==> config.mk <==
export PLATFORM = ihp-sg13g2
export DESIGN_NAME = uart_rx_filter_bank
export DESIGN_NICKNAME = d
export VERILOG_FILES = /design/src/rtl/uart_pkg.sv /design/src/rtl/uart_rx_filter_ch.sv /design/src/rtl/uart_rx_filter_bank.sv
export SDC_FILE = /design/constraint.sdc
export NUM_CORES = 1
export LEC_CHECK = 0
export ABC_AREA = 1
export BUFFER_PORTS_ARGS = -buffer_cell sg13g2_buf_2
export CORE_AREA = 18 18 81 84
export CTS_CLUSTER_SIZE = 5
export DETAILED_ROUTE_END_ITERATION = 8
export DIE_AREA = 0 0 99 102
export HOLD_SLACK_MARGIN = 0.1
export SYNTH_ARGS = -nofsm -noshare
export SYNTH_HDL_FRONTEND = slang
export SYNTH_HIERARCHICAL = 1
export SYNTH_SLANG_ARGS = --single-unit
==> constraint.sdc <==
create_clock -name clk -period 0.8 [get_ports clk]
set_input_delay 0.04 -clock clk [delete_from_list [all_inputs] [get_ports clk]]
set_output_delay 0.04 -clock clk [all_outputs]
set_load 0.01 [all_outputs]
==> src/rtl/uart_pkg.sv <==
// Shared defaults, glitch counter width and channel output bundle for the
// UART receive line filter bank.
package uart_pkg;

    localparam int DEF_CHANNELS    = 1;
    localparam int DEF_SYNC_STAGES = 2;
    localparam int DEF_CNT_W       = 2;
    localparam int DEF_LO_THRESH   = 0;
    localparam int DEF_RESET_LEVEL = 1;
    localparam int GLITCH_W        = 8;

    typedef struct packed {
        logic out;
        logic rise;
        logic fall;
    } ch_out_t;

    function automatic int max_cnt(input int w);
        return (1 << w) - 1;
    endfunction

endpackage

==> src/rtl/uart_rx_filter_ch.sv <==
// One filtered UART line: synchroniser, saturating deadband counter with
// hysteresis, edge pulses. Glitch counter exists only with UART_RX_FILTER_GLITCH_EN.
module uart_rx_filter_ch
    import uart_pkg::*;
#(
    parameter int SYNC_STAGES = DEF_SYNC_STAGES,
    parameter int CNT_W       = DEF_CNT_W,
    parameter int HI_THRESH   = max_cnt(DEF_CNT_W),
    parameter int LO_THRESH   = DEF_LO_THRESH,
    parameter int RESET_LEVEL = DEF_RESET_LEVEL
) (
    input  logic    clk,
    input  logic    rst_n,
    input  logic    samp_clk,
    input  logic    in,
`ifdef UART_RX_FILTER_GLITCH_EN
    input  logic                glitch_clr,
    output logic [GLITCH_W-1:0] glitch_cnt,
`endif
    output ch_out_t q
);

    localparam logic             RL    = (RESET_LEVEL != 0);
    localparam logic [CNT_W-1:0] MAX_C = '1;
    localparam logic [CNT_W-1:0] HI_C  = CNT_W'(HI_THRESH);
    localparam logic [CNT_W-1:0] LO_C  = CNT_W'(LO_THRESH);

    logic [SYNC_STAGES-1:0] sync;
    logic [CNT_W-1:0]       cnt, cnt_nxt;
    logic                   out_q, out_nxt, rise_q, fall_q;
    logic                   in_sync;

    assign in_sync = sync[SYNC_STAGES-1];

    // Threshold decision uses the count before this strobe's update.
    always_comb begin
        cnt_nxt = cnt;
        if (in_sync && cnt != MAX_C)
            cnt_nxt = cnt + 1'b1;
        else if (!in_sync && cnt != '0)
            cnt_nxt = cnt - 1'b1;

        out_nxt = out_q;
        if (cnt >= HI_C)
            out_nxt = 1'b1;
        else if (cnt <= LO_C)
            out_nxt = 1'b0;
    end

    always_ff @(posedge clk or negedge rst_n) begin
        if (!rst_n) begin
            sync   <= {SYNC_STAGES{RL}};
            cnt    <= RL ? MAX_C : '0;
            out_q  <= RL;
            rise_q <= 1'b0;
            fall_q <= 1'b0;
        end else begin
            rise_q <= 1'b0;
            fall_q <= 1'b0;
            if (samp_clk) begin
                sync   <= {sync[SYNC_STAGES-2:0], in};
                cnt    <= cnt_nxt;
                out_q  <= out_nxt;
                rise_q <= out_nxt & ~out_q;
                fall_q <= ~out_nxt & out_q;
            end
        end
    end

    assign q = '{out: out_q, rise: rise_q, fall: fall_q};

`ifdef UART_RX_FILTER_GLITCH_EN
    logic                prev_sync;
    logic [GLITCH_W-1:0] gcnt;

    // A glitch ended when the line returns to the level the filter held.
    always_ff @(posedge clk or negedge rst_n) begin
        if (!rst_n) begin
            prev_sync <= RL;
            gcnt      <= '0;
        end else begin
            if (samp_clk)
                prev_sync <= in_sync;
            if (glitch_clr)
                gcnt <= '0;
            else if (samp_clk && (in_sync != prev_sync) && (in_sync == out_q) && gcnt != '1)
                gcnt <= gcnt + 1'b1;
        end
    end

    assign glitch_cnt = gcnt;
`endif

endmodule

==> src/rtl/uart_rx_filter_bank.sv <==
// Bank of independent UART line deglitch filters, one uart_rx_filter_ch each.
// Optional glitch statistics enabled by defining UART_RX_FILTER_GLITCH_EN.
module uart_rx_filter_bank
    import uart_pkg::*;
#(
    parameter int CHANNELS    = DEF_CHANNELS,
    parameter int SYNC_STAGES = DEF_SYNC_STAGES,
    parameter int CNT_W       = DEF_CNT_W,
    parameter int HI_THRESH   = max_cnt(CNT_W),
    parameter int LO_THRESH   = DEF_LO_THRESH,
    parameter int RESET_LEVEL = DEF_RESET_LEVEL
) (
    input  logic                         clk,
    input  logic                         rst_n,
    input  logic                         samp_clk,
    input  logic [CHANNELS-1:0]          in,
    output logic [CHANNELS-1:0]          out,
    output logic [CHANNELS-1:0]          rise,
    output logic [CHANNELS-1:0]          fall
`ifdef UART_RX_FILTER_GLITCH_EN
    ,
    input  logic                         glitch_clr,
    output logic [GLITCH_W*CHANNELS-1:0] glitch_cnt
`endif
);

    if (SYNC_STAGES < 2 || LO_THRESH < 0 || LO_THRESH >= HI_THRESH ||
        HI_THRESH > max_cnt(CNT_W)) begin : g_bad_cfg
        $error("uart_rx_filter_bank: invalid SYNC_STAGES or threshold parameters");
    end

    for (genvar i = 0; i < CHANNELS; i++) begin : g_ch
        ch_out_t q;

        uart_rx_filter_ch #(
            .SYNC_STAGES (SYNC_STAGES),
            .CNT_W       (CNT_W),
            .HI_THRESH   (HI_THRESH),
            .LO_THRESH   (LO_THRESH),
            .RESET_LEVEL (RESET_LEVEL)
        ) u_ch (
            .clk        (clk),
            .rst_n      (rst_n),
            .samp_clk   (samp_clk),
            .in         (in[i]),
`ifdef UART_RX_FILTER_GLITCH_EN
            .glitch_clr (glitch_clr),
            .glitch_cnt (glitch_cnt[GLITCH_W*i +: GLITCH_W]),
`endif
            .q          (q)
        );

        assign out[i]  = q.out;
        assign rise[i] = q.rise;
        assign fall[i] = q.fall;
    end

endmodule

==> After elaboration in Yosys (flattened, before gate mapping) <==
Cells that the tools add are included.
{ "totals": {"elab_cells": 26, "mem_bits_rw": 0, "rom_bits": 0, "ff_bits": 7, "mem_count": 0, "input_bits": 4, "latch_bits": 0} }
{ "classes": {"add_sub_neg": 2, "bitwise": 4, "shifts": 0, "n_div": 0, "n_reduce_logical": 6, "n_mux": 6, "mul": 0, "eq_ne": 1, "order_cmp": 2} }
{ "ops": {"columns": ["cell", "n"], "rows": [
  ["$mux 1", 4],
  ["$mux 2", 2],
  ["$reduce_bool 2->1", 2],
  ["$add 2x1->2 const B", 1],
  ["$and 1x1->1", 2],
  ["$ge 2x2->1 const B", 1],
  ["$le 2x1->1 const B", 1],
  ["$logic_and 1x1->1", 2],
  ["$ne 2x2->1 const B", 1],
  ["$not 1->1", 2],
  ["$reduce_and 2->1", 1],
  ["$sub 2x1->2 const B", 1],
  ["$logic_not 1->1", 1]
]} }

==> Logic depth before layout (Yosys ltp) <==
Gate-level depths: netlist (run 1).
{ "depth": {"word_depth": 6, "depth_mapped": 5} }

==> Least setup slack after synthesis (run 1) <==
OpenSTA, ideal clock, no wires.
{ "synth_path": {"path_type": "register -> register", "startpoint": "reg g_ch[0].u_ch.cnt[0]", "endpoint": "reg g_ch[0].u_ch.cnt[0]", "n_path_buf": 0, "t_required_ns": 0.681, "period_less_slack_ns": 0.506, "path_slack_ns": 0.294, "path_stages_with_launch": 6, "arrival_time_ns": 0.388, "cell_sequence": "dfrbpq_1 > inv_2 > nand2_1 > nand2b_1 > nand2_1 > nand2_1"} }
{ "synth_via": {"elab_chain_cells": 4, "word_cells_on_any_way": 10, "classes_between": "2 x add/sub; 1 x eq/ne; 2 x mux; 5 x reduce/logical"} }
{ "synth_lines": {"columns": ["element", "line", "text"], "rows": [
  ["from (decl)", "uart_rx_filter_ch.sv:29", "logic [CNT_W-1:0] cnt, cnt_nxt;"],
  ["from (signal assigned)", "uart_rx_filter_ch.sv:53", "cnt <= RL ? MAX_C : '0;"],
  ["from (signal assigned)", "uart_rx_filter_ch.sv:62", "cnt <= cnt_nxt;"],
  ["branches (longest 4 deep; another with $sub 2x1->2)", null, null]
]} }
Parallel ways; which one is timed is not known. The select of a mux whose other input is x is not followed.
A chain may end at the register's enable or synchronous reset.

==> Final worst setup path (run 1) <==
{ "layout_path": {"startpoint": "reg g_ch[0].u_ch.cnt[0]", "endpoint": "reg g_ch[0].u_ch.out_q"} }
{ "layout_via": {"elab_chain_cells": 3, "word_cells_on_any_way": 4, "classes_between": "2 x order compare; 2 x mux"} }
{ "layout_lines": {"columns": ["element", "line", "text"], "rows": [
  ["$le 2x1->1", "uart_rx_filter_ch.sv:46", "else if (cnt <= LO_C)"],
  ["$mux 1", "uart_rx_filter_ch.sv:46", null],
  ["$mux 1 (*)", "uart_rx_filter_ch.sv:44", "if (cnt >= HI_C)"],
  ["to (signal assigned)", "uart_rx_filter_ch.sv:63", "out_q <= out_nxt;"],
  ["to (decl)", "uart_rx_filter_ch.sv:30", "logic out_q, out_nxt, rise_q, fall_q;"]
]} }
Mark *: on every way between the ends. The rest lies on a longest branch, timed or not.

==> impl_metrics.toml, run 1 <==
[detailed_routing]
vias = 213
wirelength_metal2_um = 363
wl_metal4_um = 0
viasPerCell = 5.33
post-route-drc-count = 0
wl_um = 802
wl_per_cell_um = 20.1
dr.pass1.iters = 2
ant_nets = 0
metal3_length_um = 439
drt_iter0_markers = 6

[finish]
final_common_cell = "buf_2"
area.growth.synth_to_final_pct = 14.7
layout_common_cells = "buf_2 (9), nand2_1 (7), dfrbpq_1 (7)"
fin_area_um2 = 639
nets = 45
drive_above_1_share_pct = 35.0
diodes = 0

[floorplanning]
ioPinCount = 7
die_w_um = 99
dieArea_um2 = 10100
dieHeight_um = 102
start_util_pct = 13.9
design.core.area_um2 = 4010
rows = 17
taps = 0

[sta]
period_minus_slack_ps = 561
drv_slew = 0
drv_fanout = 0
fin_worst_skew_ps = 6.98
post-route-period-util_pct = 70.1
hold_slack_ps = 105
fin_ws_ps = 239
max_slew_margin_pct = 95.9
fin_setup_tns_ps = 0
setup_violations = 0
rsz0062_at_grt = "no"
max_freq_mhz = 1780
worst_pin_slew_ps = 103
hold_viol = 0

[yosys]
yosys.area.top_type = "dfrbpq_1"
syn_nets = 36
syn_area_um2 = 557
netlist_instances = 32
avgSynthCellArea_um2 = 17.4
synth_seq_cells = 7
synth_top_area_share_pct = 61.6
synth_cell_types = 12
yosysWarnings = 4
seq_area_frac_synth_pct = 61.6
synth_area_leaders = "dfrbpq_1 (62%), nand2_1 (9.1%), nand2_2 (5.9%)"

[placed_design]
hpwl_um = 590
placed_cell_area_um2 = 590
io_buffers = 6
gp_congestion = 0.473
pre_cts_slack_ps = 256

[grt]
antenna_found_initial = 0
track_usage_pct = 1.28
grt_max_degree = 9
overflow = 0
grt_pass1_vias = 244
grt_first_pass_wirelength_um = 1290

[critical_path]
start_kind = "flop"
cp.required_ps = 840
cp_max_fo = 4
rr_worst_depth = 4
crit_chain = "nor2_2 -> nand2_2 -> nand2_1 -> nand2_1"
reg2reg_slack_ps = 240
end_kind = "flop"
arrival_ps = 600
path_common_cell = "nand2_1"
slowest_stage = "dfrbpq_1"
r2r-start = "g_ch[0].u_ch/cnt[0]"
critPathKind = "reg -> reg"
worstReg2RegEnd = "g_ch[0].u_ch/out_q"
slowest_delay_ps = 220

[run_status]
status = "complete, no violations"

[cts]
cts_resized = 0
clk_latency_ps = 150
cts.clk_slew.worst_paths_ps = 50
cts_buffers = 3
cts_max_level = 1
cts_max_path_buffers = 2
cts.sinks = 7
cts_tree = "built"
clock-root-buffer = "buf_2"

[flow_run]
max_cap_viol_count = 0

[pwr]
irDropWorstVdd_uv = 3110
leakagePower_nw = 212
power_density_nw_per_um2 = 1530

[min_path]
min_to = "g_ch[0].u_ch/sync[0]"
whs_path_depth = 2
hold_path.class = "in -> reg"
hp-start = "samp_clk"
==> cell families after synthesis <==
family                 after synthesis  share of synthesized area [%]
buffers and inverters                5                           6.19
and+or+nand+nor                     17                           25.7
DFF                                  7                           61.6
muxes                                1                           3.26
AOI/OAI and AO/OA                    2                           3.26
==> sequential cells by signal (all words and copies together) (netlist names) <==
| signal | count |
|---|---|
| g_ch.u_ch/rise_q | 1 |
| g_ch.u_ch/out_q | 1 |
| g_ch.u_ch/fall_q | 1 |
| g_ch.u_ch/sync | 2 |
| g_ch.u_ch/cnt | 2 |
==> per-stage QoR <==
| stage | cells | power [mW] | utilization, % |
|---|---|---|---|
| finish | 40 | 0.979 | 15.9 |
| global route | 40 | 1.03 | 15.9 |
| CTS | 40 | 0.984 | 15.9 |
| detailed placement | 35 | 0.822 | 14.7 |
| global placement | 35 | 0.816 | 14.7 |
| floorplan | 32 | 0.770 | - |
==> synthesized netlist by cell type <==
cell type,n
inv_2,1
inv_1,1
nor2_1,3
nand3_1,1
buf_1,3
nand2b_1,2
nand2_2,3
dfrbpq_1,7
mux2_1,1
a21oi_1,2
nand2_1,7
nor2_2,1
==> area by class of cell <==
class	instances	area, um2
multi-input cells	20	180
repair buffers	7	70.8
clock inverters	1	5.44
clock buffers	3	27.2
flip-flops and latches	7	343
fillers	298	3370
inverters	2	12.7
==> routing by layer <==
| layer | global-route usage (%) | vias up | part of all wire, % |
|---|---|---|---|
| Metal1 | - | 117 | - |
| Metal2 | 2.26 | 96 | 45 |
| Metal3 | 2.79 | 0 | 55 |
| Metal4 | 0 | 0 | 0 |
| Metal5 | 0 | - | 0 |
==> where the power goes <==
group | internal [mW] | switching, mW
registers | 0.595 | 0.0499
logic | 0.0816 | 0.0927
clock network | 0.0778 | 0.0818
total | 0.754 | 0.224
==> how the worst max path moves through the flow <==
stage	startpoint	end	slack, ps	cells past startpoint
after global placement	g_ch[0].u_ch/cnt[0]	g_ch[0].u_ch/cnt[0]	260	5
after CTS	g_ch[0].u_ch/cnt[0]	g_ch[0].u_ch/out_q	240	4
final	g_ch[0].u_ch/cnt[0]	g_ch[0].u_ch/out_q	240	4
after global routing	g_ch[0].u_ch/cnt[0]	g_ch[0].u_ch/cnt[0]	190	5
after detailed placement	g_ch[0].u_ch/cnt[0]	g_ch[0].u_ch/cnt[1]	260	4
after floorplan	g_ch[0].u_ch/cnt[0]	g_ch[0].u_ch/cnt[0]	290	5
==> worst max-delay path, delay by kind of cell, from the launching register on <==
kind | cells | cell delay, ps
DFF | 1 | 220
and+or+nand+nor | 4 | 230
==> repair_timing <==
| action | CTS | global route |
|---|---|---|
| hold endpoints to repair | 1 | 0 |
| setup buffers | 0 | 0 |
| hold buffers | 1 | 0 |
No activity file was read; power rests on OpenSTA's default activity.
==> inputs of run 2 (changes only) <==
Settings changed: ABC_AREA 1 to 0.
==> run 2 against run 1 <==
Against the previous run: register-to-register slack worse by 70 ps; hold slack better by 27 ps; synthesized area is 2.0% lower; utilization is 0.14 points higher; fmax is 23% lower; sequential power is 14% lower; critical path depth is 1 higher.
==> impl_metrics.toml, run 2 <==
[cts]
post-cts-setup-buffers = 0
cts_resized = 0
cts_tree = "built"
cts.clk_slew.worst_paths_ps = 50
cts_max_path_buffers = 2
clock-root-buffer = "buf_2"
cts_buffers = 3
cts.sinks = 7
cts_max_level = 1
clk_latency_ps = 150
holdBufCountCts = 1

[yosys]
netlist_instances = 30
synth_xor_area_share_pct = 0
synth_top_area_share_pct = 62.8
synth_most_common_cell = "dfrbpq_1"
syn_area_um2 = 546
synth_comb_area_leader = "simple AND/OR/NAND/NOR gates"
yosys.area.top_type = "dfrbpq_1"
synth_ff_type = "dfrbpq_1"
synth-compound-area-share_pct = 12.0
synth_area_leaders = "dfrbpq_1 (63%), a21oi_1 (6.6%), buf_1 (4.0%)"
synth_seq_cells = 7
avgSynthCellArea_um2 = 18.2
seq_area_frac_synth_pct = 62.8
synth_cell_types = 13
yosysWarnings = 4
yosys.area_share.simple_pct = 14.0
syn_nets = 34
synth_common_cells = "dfrbpq_1 (7), a21oi_1 (4), inv_1 (4)"
muxShareOfSynthArea_pct = 3.32

[detailed_routing]
post-route-drc-count = 0
viasPerCell = 5.31
ant_nets = 0
drt_iter0_markers = 17
dr.pass1.iters = 3
vias = 207
wl_per_cell_um = 21.1
wl_um = 824

[finish]
area.growth.synth_to_final_pct = 17.9
layoutNonFillerInstCount = 39
layout_common_cells = "buf_2 (9), dfrbpq_1 (7), inv_1 (5)"
fillCellCount = 305
regArea_um2 = 343
diodes = 0
drive_above_1_share_pct = 25.6
multi_input_area_um2 = 160
top_regs = "g_ch.u_ch/cnt (2), g_ch.u_ch/sync (2)"
nets = 44
fin_area_um2 = 644
final_common_cell = "buf_2"

[sta]
drv_slew = 0
fin_worst_skew_ps = 3.75
post-route-period-util_pct = 90.8
period_minus_slack_ps = 727
max_slew_margin_pct = 95.3
worst_pin_slew_ps = 119
hold_viol = 0
fin_setup_tns_ps = 0
rsz0062_at_grt = "no"
drv_fanout = 0
max_freq_mhz = 1380
setup_violations = 0

[grt]
grt_pass1_vias = 200
grt_first_pass_wirelength_um = 1340
grt_max_degree = 9
overflow = 0
antenna_found_initial = 0
track_usage_pct = 1.32

[floorplanning]
ioPinCount = 7
start_util_pct = 13.6
die_w_um = 99
design.core.area_um2 = 4010
dieArea_um2 = 10100
rows = 17
dieHeight_um = 102
taps = 0

[pwr]
total_power_mw = 0.788
irDropWorstVdd_uv = 4820
leakagePower_nw = 210
power_density_nw_per_um2 = 1220

[critical_path]
cp.required_ps = 820
cp_max_fo = 8
arrival_ps = 750
rr_worst_depth = 3
critPathKind = "in -> reg"
start_kind = "input pin"
end_kind = "flop"

[placed_design]
gp_congestion = 0.452
hpwl_um = 639
placed_cell_area_um2 = 579
dpl.cell_count = 33
io_buffers = 6

[flow_run]
max_cap_viol_count = 0

[min_path]
hold_path.class = "in -> async"

[run_status]
status = "complete, no violations"
run 2: cell types whose count changed after synthesis:
cell / change
a21oi_1: +2
a22oi_1: +1
and4_1: +1
inv_1: +3
inv_2: -1
nand2_1: -4
nand2_2: -3
nand2b_1: -1
nand2b_2: +1
nand3_1: -1
nor2_1: -2
nor2_2: -1
nor3_1: +1
o21ai_1: +2
run 2: logic make-up (layout without fill, tap and decap cells):
family	count (synthesis)	in the layout
multiplexers	1	1
flip-flops	7	7
AND/OR/NAND/NOR	8	8
AO/OA/AOI/OAI	7	7
buffers and inverters	7	16
run 2: path summary, 6_finish.rpt:
check                                startpoint             endpoint  slack [ps]
max                                    samp_clk  g_ch[0].u_ch/cnt[0]          70
min                                       rst_n   g_ch[0].u_ch/out_q         130
max reg2reg                 g_ch[0].u_ch/cnt[1]  g_ch[0].u_ch/cnt[0]         170
min reg2reg                g_ch[0].u_ch/sync[1]  g_ch[0].u_ch/cnt[1]         290
max in group asynchronous                 rst_n  g_ch[0].u_ch/fall_q         640
min in group clk           g_ch[0].u_ch/sync[1]  g_ch[0].u_ch/cnt[1]         290
run 2: power breakdown:
group,switching [mW],internal [mW],total (mW)
registers,0.0278,0.524,0.552
clock network,0.0745,0.0776,0.152
logic,0.0400,0.0438,0.0838
run 2: layer usage:
layer,up-vias,global-route usage (%),wire (um)
Metal5,-,0,0
Metal4,0,0,0
Metal3,0,2.16,340
Metal2,88,3.24,483
Metal1,119,-,-
run 2: metrics by stage:
| step | setup slack [ps] | util [%] | hold slack [ps] |
|---|---|---|---|
| after floorplan | 249 | - | 114 |
| after global placement | 213 | 14.4 | 254 |
| after detailed placement | 192 | 14.4 | 259 |
| after CTS | 178 | 15.7 | 100 |
| after global routing | 45.3 | 16.1 | 133 |
| final | 73.3 | 16.1 | 131 |
run 2: worst max-delay path, cell delays in order:
cell and delay, ps:
dlygate4sd3_1 340, buf_2 120, nand2_1 100, o21ai_1 60, a22oi_1 80
run 2: final cells by class:
cell class	count	area share, %
Clock buffer	3	4.23
Clock inverter	1	0.845
Inverter	4	3.38
Multi-Input combinational cell	16	24.8
Sequential cell	7	53.2
Timing Repair Buffer	8	13.5
==> inputs of run 3 (changes only) <==
Settings changed: ABC_CLOCK_PERIOD_IN_PS set to 800, CELL_PAD_IN_SITES_DETAIL_PLACEMENT set to 1, CELL_PAD_IN_SITES_GLOBAL_PLACEMENT set to 1, PLACE_DENSITY_LB_ADDON set to 0.1.
==> run 3 against run 2 <==
Against the previous run: first-iteration DRC count shrank 71%; register-to-register slack about the same; total power grew 0.88%; non-clock buffer count is the same; sequential share of layout area stayed put; combinational power decreased by 0.7%; wire length up 16%; fmax increased by 3.3%; die area unchanged; sequential power is essentially flat; utilization is the same; critical path type unchanged; highest routed layer unchanged.
==> impl_metrics.toml, run 3 (synthesis results as in run 2) <==
[cts]
clk_latency_ps = 150
cts_max_level = 1
post-cts-setup-buffers = 0
cts_max_path_buffers = 2
cts_resized = 0
cts_buffers = 3
clock-root-buffer = "buf_2"
cts.sinks = 7
cts_tree = "built"
cts.clk_slew.worst_paths_ps = 50
holdBufCountCts = 2

[finish]
final_common_cell = "buf_2"
fillCellCount = 306
drive_above_1_share_pct = 25.6
diodes = 0
nets = 44
final_util_pct = 16.1
layout_common_cells = "buf_2 (9), dfrbpq_1 (7), inv_1 (5)"
area.growth.synth_to_final_pct = 17.9
top_regs = "g_ch.u_ch/cnt (2), g_ch.u_ch/sync (2)"

[critical_path]
critPathKind = "in -> reg"
end_kind = "flop"
cp_max_fo = 8
cp.required_ps = 830
start_kind = "input pin"
arrival_ps = 740

[sta]
hold_viol = 0
worst_pin_slew_ps = 117
hold_slack_ps = 138
max_slew_margin_pct = 95.3
max_freq_mhz = 1420
drv_fanout = 0
setup_violations = 0
fin_worst_skew_ps = 0.901
drv_slew = 0
period_minus_slack_ps = 703
fin_setup_tns_ps = 0
rsz0062_at_grt = "no"
post-route-period-util_pct = 87.9

[pwr]
total_power_mw = 0.795
irDropWorstVdd_uv = 3380
leakagePower_nw = 209
power_density_nw_per_um2 = 1230

[floorplanning]
rows = 17
design.core.area_um2 = 4010
die_w_um = 99
ioPinCount = 7
dieArea_um2 = 10100
start_util_pct = 13.6
taps = 0
dieHeight_um = 102

[placed_design]
hpwl_um = 743
gp_congestion = 0.474
io_buffers = 6

[grt]
track_usage_pct = 1.59
grt_first_pass_wirelength_um = 1580
antenna_found_initial = 0
grt_max_degree = 9
grt_pass1_vias = 269
overflow = 0

[detailed_routing]
post-route-drc-count = 0
wl_per_cell_um = 24.5
wl_metal4_um = 0
metal3_length_um = 520
wirelength_metal2_um = 435
wl_um = 955
viasPerCell = 5.59
ant_nets = 0
drt_iter0_markers = 5
dr.pass1.iters = 2
vias = 218

[flow_run]
max_cap_viol_count = 0

[run_status]
status = "complete, no violations"

[min_path]
hold_path.class = "in -> async"
==> run 3: cell counts in the layout (fill, tap and decap cells not counted) <==
No cell type changed its count.
==> run 3: metal layers <==
metal | GRT usage, % | part of all wire, %
Metal5 | 0 | 0
Metal2 | 2.96 | 46
Metal4 | 0 | 0
Metal3 | 3.31 | 54
==> run 3: path summary, 6_finish.rpt <==
| path | to | slack (ps) | cells past startpoint | start |
|---|---|---|---|---|
| hold / removal | g_ch[0].u_ch/sync[0] | 140 | 1 | rst_n |
| min in group clk | g_ch[0].u_ch/cnt[1] | 290 | 2 | g_ch[0].u_ch/sync[1] |
| setup / recovery | g_ch[0].u_ch/cnt[0] | 100 | 5 | samp_clk |
| setup reg to reg | g_ch[0].u_ch/cnt[0] | 170 | 3 | g_ch[0].u_ch/cnt[1] |
| max in group asynchronous | g_ch[0].u_ch/out_q | 640 | 1 | rst_n |
| hold reg to reg | g_ch[0].u_ch/cnt[1] | 290 | 2 | g_ch[0].u_ch/sync[1] |
==> run 3: layout make-up <==
class,count,area (um2),share of cell area (%)
sequential,7,343,53.2
multi-input combinational,16,160,24.8
timing repair buffer,8,87.1,13.5
clock buffer,3,27.2,4.23
inverter,4,21.8,3.38
clock inverter,1,5.44,0.845
==> run 3: stage by stage <==
step           setup WS [ps]  instances  instance area (um2)
3_3_place_gp             189         33                  579
3_5_place_dp             189         33                  579
5_1_grt                 40.3         39                  644
6_report                96.6         39                  644
2_1_floorplan            249         30                  546
4_1_cts                 91.9         39                  644
==> run 3: worst max-delay path, stage by stage <==
cell and delay [ps]:
dlygate4sd3_1 340, buf_2 120, nand2_1 90, o21ai_1 60
a22oi_1 80
==> run 3: where the power goes <==
group / switching, mW / internal (mW) / total, mW
clock network: 0.0829 / 0.0778 / 0.161
registers: 0.0273 / 0.524 / 0.551
logic: 0.0394 / 0.0438 / 0.0832
